===== config.mk =====
export PLATFORM = asap7
export DESIGN_NAME = flash_spi_arbiter_flat
export DESIGN_NICKNAME = d
export VERILOG_FILES = /design/src/rtl/flash_arb_pkg.sv /design/src/rtl/flash_spi_arbiter_if.sv /design/src/rtl/arb_cycle_counter.sv /design/src/rtl/flash_spi_arbiter.sv /design/src/flat_wrapper.sv
export SDC_FILE = /design/constraint.sdc
export NUM_CORES = 1
export LEC_CHECK = 0
export BUFFER_PORTS_ARGS = -buffer_cell BUFx2_ASAP7_75t_R
export CAP_MARGIN = 10
export CORE_UTILIZATION = 52
export CORNER = BC
export CTS_CLUSTER_DIAMETER = 10
export CTS_CLUSTER_SIZE = 24
export DETAILED_ROUTE_END_ITERATION = 10
export PLACE_DENSITY = 0.74
export SLEW_MARGIN = 10
export SYNTH_ARGS = -nofsm -noshare
export SYNTH_HDL_FRONTEND = slang
export SYNTH_SLANG_ARGS = --single-unit

===== constraint.sdc =====
# times in ps, capacitances in fF
create_clock -name clk_48mhz -period 240 [get_ports clk_48mhz]
set_input_delay 36 -clock clk_48mhz [delete_from_list [all_inputs] [get_ports clk_48mhz]]
set_output_delay 36 -clock clk_48mhz [all_outputs]
set_load 5 [all_outputs]

===== src/rtl/flash_arb_pkg.sv =====
// flash_arb_pkg: shared types for the flash SPI arbiter.
// Arbiter state encoding and owner index constants.
package flash_arb_pkg;

  typedef enum logic [1:0] {
    ST_IDLE,
    ST_OWN0,
    ST_OWN1,
    ST_GAP
  } arb_state_e;

  localparam logic OWNER0 = 1'b0;
  localparam logic OWNER1 = 1'b1;

endpackage


===== src/rtl/flash_spi_arbiter_if.sv =====
// flash_spi_arbiter_if: request/grant, both master SPI ports and flash pins.
// slave = arbiter side, master = masters plus flash side.
interface flash_spi_arbiter_if;

  logic req0, req1;
  logic gnt0, gnt1;
  logic spi0_cs, spi0_sck, spi0_mosi, spi0_miso;
  logic spi1_cs, spi1_sck, spi1_mosi, spi1_miso;
  logic flash_csn, flash_clk, flash_mosi, flash_miso;
  logic busy, timeout;

  modport slave (
    input  req0, req1,
    input  spi0_cs, spi0_sck, spi0_mosi,
    input  spi1_cs, spi1_sck, spi1_mosi,
    input  flash_miso,
    output gnt0, gnt1,
    output spi0_miso, spi1_miso,
    output flash_csn, flash_clk, flash_mosi,
    output busy, timeout
  );

  modport master (
    output req0, req1,
    output spi0_cs, spi0_sck, spi0_mosi,
    output spi1_cs, spi1_sck, spi1_mosi,
    output flash_miso,
    input  gnt0, gnt1,
    input  spi0_miso, spi1_miso,
    input  flash_csn, flash_clk, flash_mosi,
    input  busy, timeout
  );

endinterface


===== src/rtl/arb_cycle_counter.sv =====
// arb_cycle_counter: clearable up-counter that saturates at MAX.
// Ports: clk, rst_n (async low), clr (to 0), en (count up), count.
module arb_cycle_counter #(
  parameter int MAX = 4,
  parameter int W   = $clog2(MAX + 1)
) (
  input  logic         clk,
  input  logic         rst_n,
  input  logic         clr,
  input  logic         en,
  output logic [W-1:0] count
);

  logic [W-1:0] count_q, count_d;

  always_comb begin
    count_d = count_q;
    if (clr)
      count_d = '0;
    else if (en && count_q != W'(MAX))
      count_d = count_q + 1'b1;
  end

  always_ff @(posedge clk or negedge rst_n) begin
    if (!rst_n)
      count_q <= '0;
    else
      count_q <= count_d;
  end

  assign count = count_q;

endmodule


===== src/rtl/flash_spi_arbiter.sv =====
// flash_spi_arbiter: shares one SPI flash between two masters.
// Ports: clk_48mhz, reset_n (async low), bus (req/gnt, SPI, flash pins).
module flash_spi_arbiter
  import flash_arb_pkg::*;
#(
  parameter int GAP_CYCLES     = 4,
  parameter int TIMEOUT_CYCLES = 1048576
) (
  input logic                clk_48mhz,
  input logic                reset_n,
  flash_spi_arbiter_if.slave bus
);

  localparam int GW = $clog2(GAP_CYCLES + 1);
  localparam int TW = $clog2(TIMEOUT_CYCLES + 1);

  arb_state_e state_q, state_d;
  logic       last_q, last_d;
  logic       tmo_q, tmo_d;

  logic          own, own_req, own_cs;
  logic          rel, wd_fire, gap_done;
  logic          in_gap, wd_en, wd_clr;
  logic [GW-1:0] gap_cnt;
  logic [TW-1:0] wd_cnt;

  assign own     = (state_q == ST_OWN0) ||
                   (state_q == ST_OWN1);
  assign own_req = (state_q == ST_OWN1) ?
                   bus.req1 : bus.req0;
  assign own_cs  = (state_q == ST_OWN1) ?
                   bus.spi1_cs : bus.spi0_cs;
  assign in_gap  = (state_q == ST_GAP);

  // Release only at a CS boundary, never mid-transfer.
  assign rel = own && !own_req && own_cs;

  // Watchdog counts idle (CS high) owned cycles; any CS low clears it.
  assign wd_en   = own && own_cs;
  assign wd_clr  = !wd_en;
  assign wd_fire = wd_en && own_req &&
                   (wd_cnt == TW'(TIMEOUT_CYCLES - 1));

  assign gap_done = in_gap &&
                    (gap_cnt == GW'(GAP_CYCLES - 1));

  arb_cycle_counter #(.MAX(GAP_CYCLES)) u_gap (
    .clk   (clk_48mhz),
    .rst_n (reset_n),
    .clr   (!in_gap),
    .en    (in_gap),
    .count (gap_cnt)
  );

  arb_cycle_counter #(.MAX(TIMEOUT_CYCLES)) u_wd (
    .clk   (clk_48mhz),
    .rst_n (reset_n),
    .clr   (wd_clr),
    .en    (wd_en),
    .count (wd_cnt)
  );

  always_comb begin
    state_d = state_q;
    last_d  = last_q;
    tmo_d   = 1'b0;
    unique case (state_q)
      ST_IDLE: begin
        // Under contention the previous owner yields.
        if (bus.req0 &&
            (!bus.req1 || last_q == OWNER1))
          state_d = ST_OWN0;
        else if (bus.req1)
          state_d = ST_OWN1;
      end
      ST_OWN0, ST_OWN1: begin
        if (rel || wd_fire) begin
          state_d = ST_GAP;
          last_d  = (state_q == ST_OWN1) ?
                    OWNER1 : OWNER0;
          tmo_d   = wd_fire;
        end
      end
      ST_GAP: begin
        if (gap_done)
          state_d = ST_IDLE;
      end
      default: state_d = ST_IDLE;
    endcase
  end

  always_ff @(posedge clk_48mhz or negedge reset_n) begin
    if (!reset_n) begin
      state_q <= ST_IDLE;
      last_q  <= OWNER1;
      tmo_q   <= 1'b0;
    end else begin
      state_q <= state_d;
      last_q  <= last_d;
      tmo_q   <= tmo_d;
    end
  end

  // Pin mux straight from the state flop: zero added SPI latency.
  always_comb begin
    bus.flash_csn  = 1'b1;
    bus.flash_clk  = 1'b0;
    bus.flash_mosi = 1'b0;
    bus.spi0_miso  = 1'b1;
    bus.spi1_miso  = 1'b1;
    case (state_q)
      ST_OWN0: begin
        bus.flash_csn  = bus.spi0_cs;
        bus.flash_clk  = bus.spi0_sck;
        bus.flash_mosi = bus.spi0_mosi;
        bus.spi0_miso  = bus.flash_miso;
      end
      ST_OWN1: begin
        bus.flash_csn  = bus.spi1_cs;
        bus.flash_clk  = bus.spi1_sck;
        bus.flash_mosi = bus.spi1_mosi;
        bus.spi1_miso  = bus.flash_miso;
      end
      default: ;
    endcase
  end

  assign bus.gnt0    = (state_q == ST_OWN0);
  assign bus.gnt1    = (state_q == ST_OWN1);
  assign bus.busy    = (state_q != ST_IDLE);
  assign bus.timeout = tmo_q;

endmodule


===== src/flat_wrapper.sv =====
// flat-port wrapper written by rule: the top's interface ports become plain ports
module flash_spi_arbiter_flat import flash_arb_pkg::*;
#(
  parameter int GAP_CYCLES     = 4,
  parameter int TIMEOUT_CYCLES = 1048576
)
  (clk_48mhz, reset_n, bus_req0, bus_req1, bus_spi0_cs, bus_spi0_sck, bus_spi0_mosi, bus_spi1_cs, bus_spi1_sck, bus_spi1_mosi, bus_flash_miso, bus_gnt0, bus_gnt1, bus_spi0_miso, bus_spi1_miso, bus_flash_csn, bus_flash_clk, bus_flash_mosi, bus_busy, bus_timeout);
  flash_spi_arbiter_if bus_i ();
  input logic clk_48mhz;
  input logic reset_n;
  input wire logic [$bits(bus_i.req0)-1:0] bus_req0;
  input wire logic [$bits(bus_i.req1)-1:0] bus_req1;
  input wire logic [$bits(bus_i.spi0_cs)-1:0] bus_spi0_cs;
  input wire logic [$bits(bus_i.spi0_sck)-1:0] bus_spi0_sck;
  input wire logic [$bits(bus_i.spi0_mosi)-1:0] bus_spi0_mosi;
  input wire logic [$bits(bus_i.spi1_cs)-1:0] bus_spi1_cs;
  input wire logic [$bits(bus_i.spi1_sck)-1:0] bus_spi1_sck;
  input wire logic [$bits(bus_i.spi1_mosi)-1:0] bus_spi1_mosi;
  input wire logic [$bits(bus_i.flash_miso)-1:0] bus_flash_miso;
  output wire logic [$bits(bus_i.gnt0)-1:0] bus_gnt0;
  output wire logic [$bits(bus_i.gnt1)-1:0] bus_gnt1;
  output wire logic [$bits(bus_i.spi0_miso)-1:0] bus_spi0_miso;
  output wire logic [$bits(bus_i.spi1_miso)-1:0] bus_spi1_miso;
  output wire logic [$bits(bus_i.flash_csn)-1:0] bus_flash_csn;
  output wire logic [$bits(bus_i.flash_clk)-1:0] bus_flash_clk;
  output wire logic [$bits(bus_i.flash_mosi)-1:0] bus_flash_mosi;
  output wire logic [$bits(bus_i.busy)-1:0] bus_busy;
  output wire logic [$bits(bus_i.timeout)-1:0] bus_timeout;
  assign bus_i.req0 = bus_req0;
  assign bus_i.req1 = bus_req1;
  assign bus_i.spi0_cs = bus_spi0_cs;
  assign bus_i.spi0_sck = bus_spi0_sck;
  assign bus_i.spi0_mosi = bus_spi0_mosi;
  assign bus_i.spi1_cs = bus_spi1_cs;
  assign bus_i.spi1_sck = bus_spi1_sck;
  assign bus_i.spi1_mosi = bus_spi1_mosi;
  assign bus_i.flash_miso = bus_flash_miso;
  assign bus_gnt0 = bus_i.gnt0;
  assign bus_gnt1 = bus_i.gnt1;
  assign bus_spi0_miso = bus_i.spi0_miso;
  assign bus_spi1_miso = bus_i.spi1_miso;
  assign bus_flash_csn = bus_i.flash_csn;
  assign bus_flash_clk = bus_i.flash_clk;
  assign bus_flash_mosi = bus_i.flash_mosi;
  assign bus_busy = bus_i.busy;
  assign bus_timeout = bus_i.timeout;
  flash_spi_arbiter #(.GAP_CYCLES(GAP_CYCLES), .TIMEOUT_CYCLES(TIMEOUT_CYCLES)) u_core (.clk_48mhz(clk_48mhz), .reset_n(reset_n), .bus(bus_i));
endmodule

==> results of run 1 <==
## power by group
group          internal (W)  switching (W)  total (W)
Clock             0.0000198      0.0000535  0.0000733
Sequential         0.000138      0.0000173   0.000156
Combinational     0.0000788      0.0000821   0.000161
Total              0.000237       0.000153   0.000390
## cells in the final DEF, fill, tap and decap left out, types with 5 or more instances in the layout
| master | instances |
|---|---|
| BUFx3 | 12 |
| TIEHIx1 | 28 |
| XOR2x2 | 5 |
| AND2x2 | 8 |
| BUFx2 | 22 |
| INVx1 | 12 |
| AO21x1 | 5 |
| OR3x1 | 9 |
| DFFASRHQNx1 | 28 |
| AND3x1 | 16 |
| OAI21x1 | 5 |
| NAND2x1 | 14 |
## final timing paths
check	start	to	slack [ps]
setup / recovery	u_core.u_wd.count[4]	u_core.u_wd.count[18]	7
hold / removal	reset_n	u_core.u_wd.count[0]	6
setup reg to reg	u_core.u_wd.count[4]	u_core.u_wd.count[18]	7
hold reg to reg	u_core.u_wd.count[7]	u_core.u_wd.count[7]	52
max in group asynchronous	reset_n	u_core.last_q	190
min in group clk_48mhz	bus_req0	u_core.state_q[1]	25
## synthesized netlist by cell type, types with 4 or more instances
cell	number
DFFASRHQNx1	28
AND3x1	16
NAND2x1	14
INVx1	12
OR3x1	9
AND2x2	8
AO21x1	5
OAI21x1	5
XOR2x2	5
AO22x1	4
BUFx2	4
OR2x4	4
OR5x1	4
## flip-flops by register name (all words and copies together) (netlist names)
| name | count |
|---|---|
| u_core.u_wd.count | 21 |
| u_core.u_gap.count | 3 |
| u_core.state_q | 2 |
| u_core.bus.timeout | 1 |
| u_core.last_q | 1 |
## cells by family after synthesis
group	Yosys count	share of synthesized area (%)
DFF	28	47.49
and+or+nand+nor	75	32.03
AOI/OAI and AO/OA	23	11.68
xor gates and xnor gates	6	4.305
buffers and inverters	17	4.305
other	1	0.1957
## stage by stage
| step | cell area (sq um) | setup slack (ps) | utilization, % | total power (W) |
|---|---|---|---|---|
| 2_1_floorplan | 23.53 | -7.372 | - | 0.0002882 |
| 3_3_place_gp | 26.87 | 17.01 | 66.78 | 0.0003176 |
| 3_5_place_dp | 26.87 | 12.76 | 66.78 | 0.0003201 |
| 4_1_cts | 27.16 | 6.269 | 67.50 | 0.0003917 |
| 5_1_grt | 27.16 | 0.6491 | 67.50 | 0.0004035 |
| 6_report | 27.16 | 7.043 | 67.50 | 0.0003900 |
## worst max-delay path, delay by kind of cell (launching register included)
| kind | cells | cell delay [ps] |
|---|---|---|
| DFF | 1 | 53 |
| xor gates and xnor gates | 1 | 27 |
| and+or+nand+nor | 5 | 141 |
## routing by layer
metal	global-route usage (%)	part of all wire [%]	wire, um
M6	0	0	0
M4	1.699	10	42
M3	14.48	49	200
M5	1.546	1.7	7
M7	0	0	0
M2	15.79	38	153
## layout make-up
type                            instances  area share [%]
Clock buffer                            3          0.8052
Clock inverter                          1          0.2684
Inverter                               12           1.932
Multi-Input combinational cell        104           39.51
Sequential cell                        28           39.08
Tap cell                               46           4.938
Tie cell                               28           4.509
Timing Repair Buffer                   31           8.964
==> results.ini, run 1 <==
[clocking]
cts_sinks = 28
htreeDepth = 1
cts_tree = done
post_cts_resized = 0
clkTransAtPathRegs_ps = 35
root_buffer = BUFx2
postCtsSetupBuffers = 0
cts_buffer_depth = 2
numCtsBuffers = 3
clkLatencyLatePin_ps = 39
cts_hold_buf = 0

[routing]
drtPass1Iterations = 2
drc = 0
routed_wl_um = 405
wl_per_cell_um = 1.601
antenna_left = 0
drtIter0Drc = 10
via_per_inst = 6.308
via_count = 1596

[sta]
worstMarginPinSlew_ps = 89.87
hold_viol = 0
skew_ps = 4.006
fmax_ghz = 4.293
relSlewSlack_pct = 71.91
period_share_pct = 97.07
setup_tns_ps = 0
slew_viol_final = 0
timing.hold.ws_ps = 5.507
setup_viol = 0
rsz0062_at_grt = false
period_minus_slack_ps = 233.0

[critical_path]
cp_slowest_cell = DFFASRHQNx1
endpoint_kind = flip-flop
critPathRequiredTime_ps = 267
cp_common_cell = OR3x2
criticalPathCategory = reg2reg
max_stage_delay_ps = 53
crit_path_max_fanout = 5
reg2reg_depth = 6
arrival_ps = 260
critPathLaunchType = flip-flop
cp_cell_sequence = OR5x1 -> OR3x2 -> OR3x2 -> OR3x2 -> XOR2x2 -> AND2x4

[floorplan]
fp.dieH_um = 8.556
coreArea_sq_um = 40.24
dieArea_sq_um = 73.21
start_util_pct = 55.54
ios = 20
die_w_um = 8.556
num_rows = 23

[global_route]
grt_pass1_wl_um = 681
groute.usage.overall_pct = 6.925
gr-total-overflow = 0
grt_pass1_vias = 1507
grt_max_degree = 29

[flow_run]
maxCapViolCount = 0

[logic_synthesis]
synthesis.area_sq_um = 22.35
synth-async-reset-ratio_pct = 100.0
synthFlopType = DFFASRHQNx1
yosys_warnings = 1
yosysTopAreaCellShare_pct = 47.49
yosysSeqAreaShare_pct = 47.49
synth_seq_cells = 28
yosys.area.top_type = DFFASRHQNx1
avgSynthCellArea_sq_um = 0.1490
yosys-top-cells-area = DFFASRHQNx1, AND3x1, NAND2x1
yosysUniqueCellTypes = 30
synthCells = 150

[status]
status = complete, no violations

[cells_and_area]
seq_area_sq_um = 10.61
layout-drive-gt1-share_pct = 32.85
final_cells = 253
fill_cells = 220
insertedDiodeCount = 0
multi_input_area_sq_um = 10.73
area_delta_synth_final_pct = 21.53
fin_nets = 219

[power]
power_leakage_nw = 14.53
powerDensity_mw_per_mm2 = 14360
peakVddDrop_mv = 5.245

[place]
gp_congestion = 0.5132
portBuffers = 19
dp_hpwl_um = 310.3
dp.cells = 249

[worst_hold_path]
hold_path.class = in2async

Power figures use the tool's default switching activity.
==> run 2: changes to the inputs <==
--- a/config.mk
+++ b/config.mk
@@ -7,12 +7,14 @@
 export LEC_CHECK = 0
 export BUFFER_PORTS_ARGS = -buffer_cell BUFx2_ASAP7_75t_R
 export CAP_MARGIN = 10
-export CORE_UTILIZATION = 52
+export CELL_PAD_IN_SITES_DETAIL_PLACEMENT = 0
+export CELL_PAD_IN_SITES_GLOBAL_PLACEMENT = 1
+export CORE_UTILIZATION = 42
 export CORNER = BC
 export CTS_CLUSTER_DIAMETER = 10
 export CTS_CLUSTER_SIZE = 24
 export DETAILED_ROUTE_END_ITERATION = 10
-export PLACE_DENSITY = 0.74
+export PLACE_DENSITY = 0.73
 export SLEW_MARGIN = 10
 export SYNTH_ARGS = -nofsm -noshare
 export SYNTH_HDL_FRONTEND = slang
==> run 2 against run 1 <==
Effect of this change:
- fmax up 1.4%
- clock skew shrank 0.33 ps
- register-to-register slack better by 3 ps
- die area rose by 18%
- global-route usage decreased by 1.3 points
- first-iteration DRC count rose to 3.8 times the previous value
- sequential share of layout area is 0.48 points lower
- clock power up 20%
- worst setup slack better by 3.1 ps
- largest power group unchanged
==> results.ini, run 2 (same netlist as run 1, synthesis figures left out) <==
[power]
seqPwrFrac_pct = 38.1  ; -1.8 points
power_w = 0.0004076  ; +4.5%
power.switching_w = 0.0001515  ; -0.96%
power.internal_w = 0.0002561  ; +8.1%
combPwrFrac_pct = 40.4  ; -0.9 points
power_leakage_nw = 14.64  ; +0.81%
peakVddDrop_mv = 2.830  ; -46%
powerDensity_mw_per_mm2 = 14820  ; +3.2%
swShare_pct = 37.16  ; -2.1 points
power_frac_clock_pct = 21.5  ; +2.7 points

[place]
place_ws_ps = 13.15  ; +0.3952 ps
dp.cells = 255  ; +2.4%
dp_hpwl_um = 298  ; -4.0%
portBuffers = 19  ; unchanged
gp_congestion = 0.5213  ; +1.6%

[clocking]
cts_buffer_depth = 2  ; unchanged
postCtsSetupBuffers = 0  ; unchanged
root_buffer = BUFx2
post_cts_resized = 0  ; unchanged
clkLatencyLatePin_ps = 38  ; about the same
numCtsBuffers = 3  ; unchanged
htreeDepth = 1  ; unchanged
clkTransAtPathRegs_ps = 33  ; about the same
cts_hold_buf = 0  ; unchanged
cts_tree = done
cts_sinks = 28  ; unchanged

[routing]
antenna_left = 0  ; unchanged
via_count = 1571  ; -1.6%
drtIter0Drc = 38  ; +28
wl_per_cell_um = 1.498  ; -6.4%
drc = 0  ; unchanged
via_per_inst = 6.066  ; -3.8%
drtPass1Iterations = 3  ; +1
routed_wl_um = 388  ; -4.2%

[sta]
fmax_ghz = 4.351  ; +1.4%
setup_viol = 0  ; unchanged
rsz0062_at_grt = false
period_minus_slack_ps = 229.8  ; -3.143 ps
timing.hold.ws_ps = 5.710  ; +0.2029 ps
hold_viol = 0  ; unchanged
worstMarginPinSlew_ps = 91.91  ; +2.035 ps
slew_viol_final = 0  ; unchanged
worst_slack_ps = 10.19  ; +3.143 ps
period_share_pct = 95.76  ; -1.3 points
relSlewSlack_pct = 71.28  ; -0.64 points
skew_ps = 3.681  ; -0.3252 ps

[floorplan]
fp.dieH_um = 9.294  ; +8.6%
die_w_um = 9.294  ; +8.6%
num_rows = 26  ; +13%
dieArea_sq_um = 86.38  ; +18%
coreArea_sq_um = 50.80  ; +26%
ios = 20  ; unchanged
start_util_pct = 44.00  ; -12 points

[cells_and_area]
final_cell_mix = DFFASRHQNx1, TIEHIx1, BUFx2, AND3x1, NAND2x1
insertedDiodeCount = 0  ; unchanged
seq_area_sq_um = 10.61  ; unchanged
largest_reg_flops = 21  ; unchanged
fin_nets = 219  ; unchanged
final_cells = 259  ; +2.4%
area_delta_synth_final_pct = 23.03
layout-drive-gt1-share_pct = 32.85  ; unchanged
fill_cells = 292  ; +33%
utilization_pct = 54.13  ; -13 points
multi_input_area_sq_um = 10.73  ; unchanged

[critical_path]
critPathRequiredTime_ps = 269  ; +2 ps
arrival_ps = 259  ; about the same
crit_path_max_fanout = 5  ; unchanged
reg2reg_depth = 6  ; unchanged
endpoint_kind = flip-flop
critPathLaunchType = flip-flop
criticalPathCategory = reg2reg

[status]
status = complete, no violations

[flow_run]
maxCapViolCount = 0  ; unchanged

[global_route]
groute.usage.overall_pct = 5.646  ; -1.3 points
grt_pass1_vias = 1503  ; -0.27%
grt_pass1_wl_um = 652  ; -4.3%
gr-total-overflow = 0  ; unchanged
grt_max_degree = 29  ; unchanged

[worst_hold_path]
hold_path.class = in2async

## run 2: final timing paths
| kind | to | from | slack [ps] |
|---|---|---|---|
| hold / removal | u_core.state_q[0] | reset_n | 6 |
| setup reg to reg | u_core.u_wd.count[18] | u_core.u_wd.count[3] | 10 |
| max in group asynchronous | u_core.last_q | reset_n | 190 |
| setup / recovery | u_core.u_wd.count[18] | u_core.u_wd.count[3] | 10 |
| hold reg to reg | u_core.u_wd.count[7] | u_core.u_wd.count[7] | 52 |
| min in group clk_48mhz | u_core.state_q[1] | bus_req0 | 25 |
## run 2: power by group through the flow
| stage | Sequential (W) | Clock [W] | Combinational [W] |
|---|---|---|---|
| after floorplan | 0.000159 | 0 | 0.000129 |
| after global placement | 0.000159 | 0 | 0.000163 |
| after detailed placement | 0.000159 | 0 | 0.000164 |
| after CTS | 0.000156 | 0.0000888 | 0.000165 |
| after global routing | 0.000157 | 0.0000934 | 0.000172 |
| final | 0.000155 | 0.0000876 | 0.000165 |
## run 2: per-stage QoR
stage                     area [sq um]  setup TNS (ps)
final                            27.50               0
after global routing             27.50               0
after CTS                        27.50               0
after detailed placement         27.10               0
after global placement           27.10               0
after floorplan                  23.53          -7.372
## run 2: cell type report
class,count,area share [%]
Sequential cell,28,38.60
Timing Repair Buffer,31,9.067
Tie cell,28,4.454
Multi-Input combinational cell,104,39.02
Clock buffer,4,1.432
Tap cell,52,5.514
Inverter,12,1.909
## run 2: worst max-delay path, cell delays in order (launching register included)
cell and delay [ps]:
DFFASRHQNx1 55, OR5x1 39, OR3x2 28, OR3x2 30
OR3x2 30, XOR2x2 26, AND2x4 13
## run 2: layer usage
layer	routed length, um	part of all wire [%]	up-vias	track usage [%]
M7	0	0	-	0
M6	0	0	0	0
M5	18	4.6	0	2.496
M4	19	4.9	23	1.125
M3	186	48	71	10.93
M2	163	42	868	13.05
M1	-	-	609	-
==> run 3: changes to the inputs <==
--- a/config.mk
+++ b/config.mk
@@ -15,6 +15,7 @@
 export CTS_CLUSTER_SIZE = 24
 export DETAILED_ROUTE_END_ITERATION = 10
 export PLACE_DENSITY = 0.73
+export SETUP_SLACK_MARGIN = 15.0
 export SLEW_MARGIN = 10
 export SYNTH_ARGS = -nofsm -noshare
 export SYNTH_HDL_FRONTEND = slang
==> run 3 against run 2 <==
Effect of this change:
- combinational power about the same
- highest routed layer unchanged
- count of clock-buffer cells in the layout stayed put
- largest cell class unchanged
- worst setup slack better by 10 ps
- clock power increased by 0.6%
- fmax grew 4.6%
- critical path type unchanged
==> results.ini, run 3 (same netlist as run 1, synthesis figures left out) <==
[flow_run]
maxCapViolCount = 0  ; unchanged

[clocking]
post_cts_resized = 0  ; unchanged
cts_tree = done
numCtsBuffers = 3  ; unchanged
cts_buffer_depth = 2  ; unchanged
cts_hold_buf = 0  ; unchanged
root_buffer = BUFx2
htreeDepth = 1  ; unchanged
clkTransAtPathRegs_ps = 33  ; about the same
clkLatencyLatePin_ps = 38  ; about the same
cts_sinks = 28  ; unchanged

[sta]
skew_ps = 3.587  ; -0.09447 ps
hold_viol = 0  ; unchanged
period_share_pct = 91.55  ; -4.2 points
slew_viol_final = 0  ; unchanged
period_minus_slack_ps = 219.7  ; -10.10 ps
worstMarginPinSlew_ps = 102.1  ; +10.22 ps
rsz0062_at_grt = false
relSlewSlack_pct = 68.08  ; -3.2 points
fmax_ghz = 4.551  ; +4.6%
setup_tns_ps = 0  ; unchanged
setup_viol = 0  ; unchanged

[routing]
via_count = 1627  ; +3.6%
drtIter0Drc = 43  ; +13%
via_per_inst = 6.117  ; +0.84%
routed_wl_um = 416  ; +7.2%
drtPass1Iterations = 2  ; -1
wl_per_cell_um = 1.564  ; +4.4%
antenna_left = 0  ; unchanged
drc = 0  ; unchanged

[cells_and_area]
largest_reg_flops = 21  ; unchanged
insertedDiodeCount = 0  ; unchanged
fill_cells = 280  ; -4.1%
area_delta_synth_final_pct = 25.77
final_cell_mix = DFFASRHQNx1, TIEHIx1, BUFx2, BUFx3, AND3x1
final_cells = 266  ; +2.7%
design_area_sq_um = 28.11  ; +2.2%
fin_nets = 226  ; +3.2%
layout-drive-gt1-share_pct = 35.05  ; +2.2 points

[floorplan]
fp.dieH_um = 9.294  ; unchanged
coreArea_sq_um = 50.80  ; unchanged
ios = 20  ; unchanged
dieArea_sq_um = 86.38  ; unchanged
num_rows = 26  ; unchanged
die_w_um = 9.294  ; unchanged
start_util_pct = 44.00  ; unchanged

[critical_path]
crit_path_max_fanout = 4  ; -1
critPathRequiredTime_ps = 269  ; about the same
criticalPathCategory = reg2reg
critPathLaunchType = flip-flop
arrival_ps = 249  ; -10 ps
endpoint_kind = flip-flop

[power]
peakVddDrop_mv = 3.426  ; +21%
power_w = 0.0004090  ; +0.35%
power_leakage_nw = 15.74  ; +7.5%
powerDensity_mw_per_mm2 = 14550  ; -1.8%

[place]
dp.cells = 254  ; -0.39%
dpl_cell_area_sq_um = 27.02  ; -0.32%
portBuffers = 19  ; unchanged
gp_congestion = 0.5295  ; +1.6%
dp_hpwl_um = 309.7  ; +3.9%

[global_route]
gr-total-overflow = 0  ; unchanged
groute.usage.overall_pct = 6.195  ; +0.55 points
grt_pass1_wl_um = 692  ; +6.1%
grt_max_degree = 29  ; unchanged
grt_pass1_vias = 1553  ; +3.3%

[status]
status = complete, no violations

[worst_hold_path]
hold_path.class = in2async

-- run 3: stage by stage --
step / hold slack [ps] / utilization (%) / setup slack [ps]
6_report: 2.574 / 55.34 / 20.29
5_1_grt: 6.067 / 55.34 / 15.70
4_1_cts: 7.039 / 54.13 / 15.65
3_5_place_dp: 51.06 / 53.19 / 14.19
3_3_place_gp: 50.28 / 53.19 / 16.68
2_1_floorplan: 10.21 / - / -7.372
-- run 3: path summary, 6_finish.rpt --
kind                                 startpoint                    end  cells past startpoint  slack [ps]
setup / recovery           u_core.u_wd.count[0]  u_core.u_wd.count[18]                      6          20
hold / removal                          reset_n      u_core.state_q[0]                      1           3
setup reg to reg           u_core.u_wd.count[0]  u_core.u_wd.count[18]                      6          20
hold reg to reg            u_core.u_wd.count[7]   u_core.u_wd.count[7]                      2          52
max in group asynchronous               reset_n          u_core.last_q                      1         186
min in group clk_48mhz                 bus_req1      u_core.state_q[0]                      4          25
-- run 3: per-layer routing --
layer	track usage [%]	routed length, um	vias to the layer above
M4	1.219	16	24
M1	-	-	623
M7	0	0	-
M3	11.87	209	51
M5	2.594	19	0
M2	14.62	171	929
M6	0	0	0
-- run 3: power breakdown --
part | switching (W) | leakage (nW) | internal, W
Combinational | 0.0000832 | 12.6 | 0.0000817
Clock | 0.0000520 | 0.283 | 0.0000360
Sequential | 0.0000177 | 2.89 | 0.000138
Total | 0.000153 | 15.7 | 0.000256
-- run 3: what timing repair did --
item | CTS | global route
setup buffers | 1 | 7
setup endpoints to repair | 1 | 1
pin swaps | 1 | 4
-- run 3: final cells by class --
type	instances	area [sq um]	area share, %
clock buffer	4	0.3937	1.400
inverter	12	0.5249	1.867
multi-input combinational	104	10.73	38.17
sequential	28	10.61	37.76
tap	52	1.516	5.394
tie	28	1.225	4.357
timing repair buffer	38	3.106	11.05
-- run 3: worst max-delay path, stage by stage (launching register included) --
cell	delay, ps
DFFASRHQNx1	48
OR5x1	38
OR3x2	28
OR3x2	29
OR3x2	28
XOR2x2	26
AND2x4	13
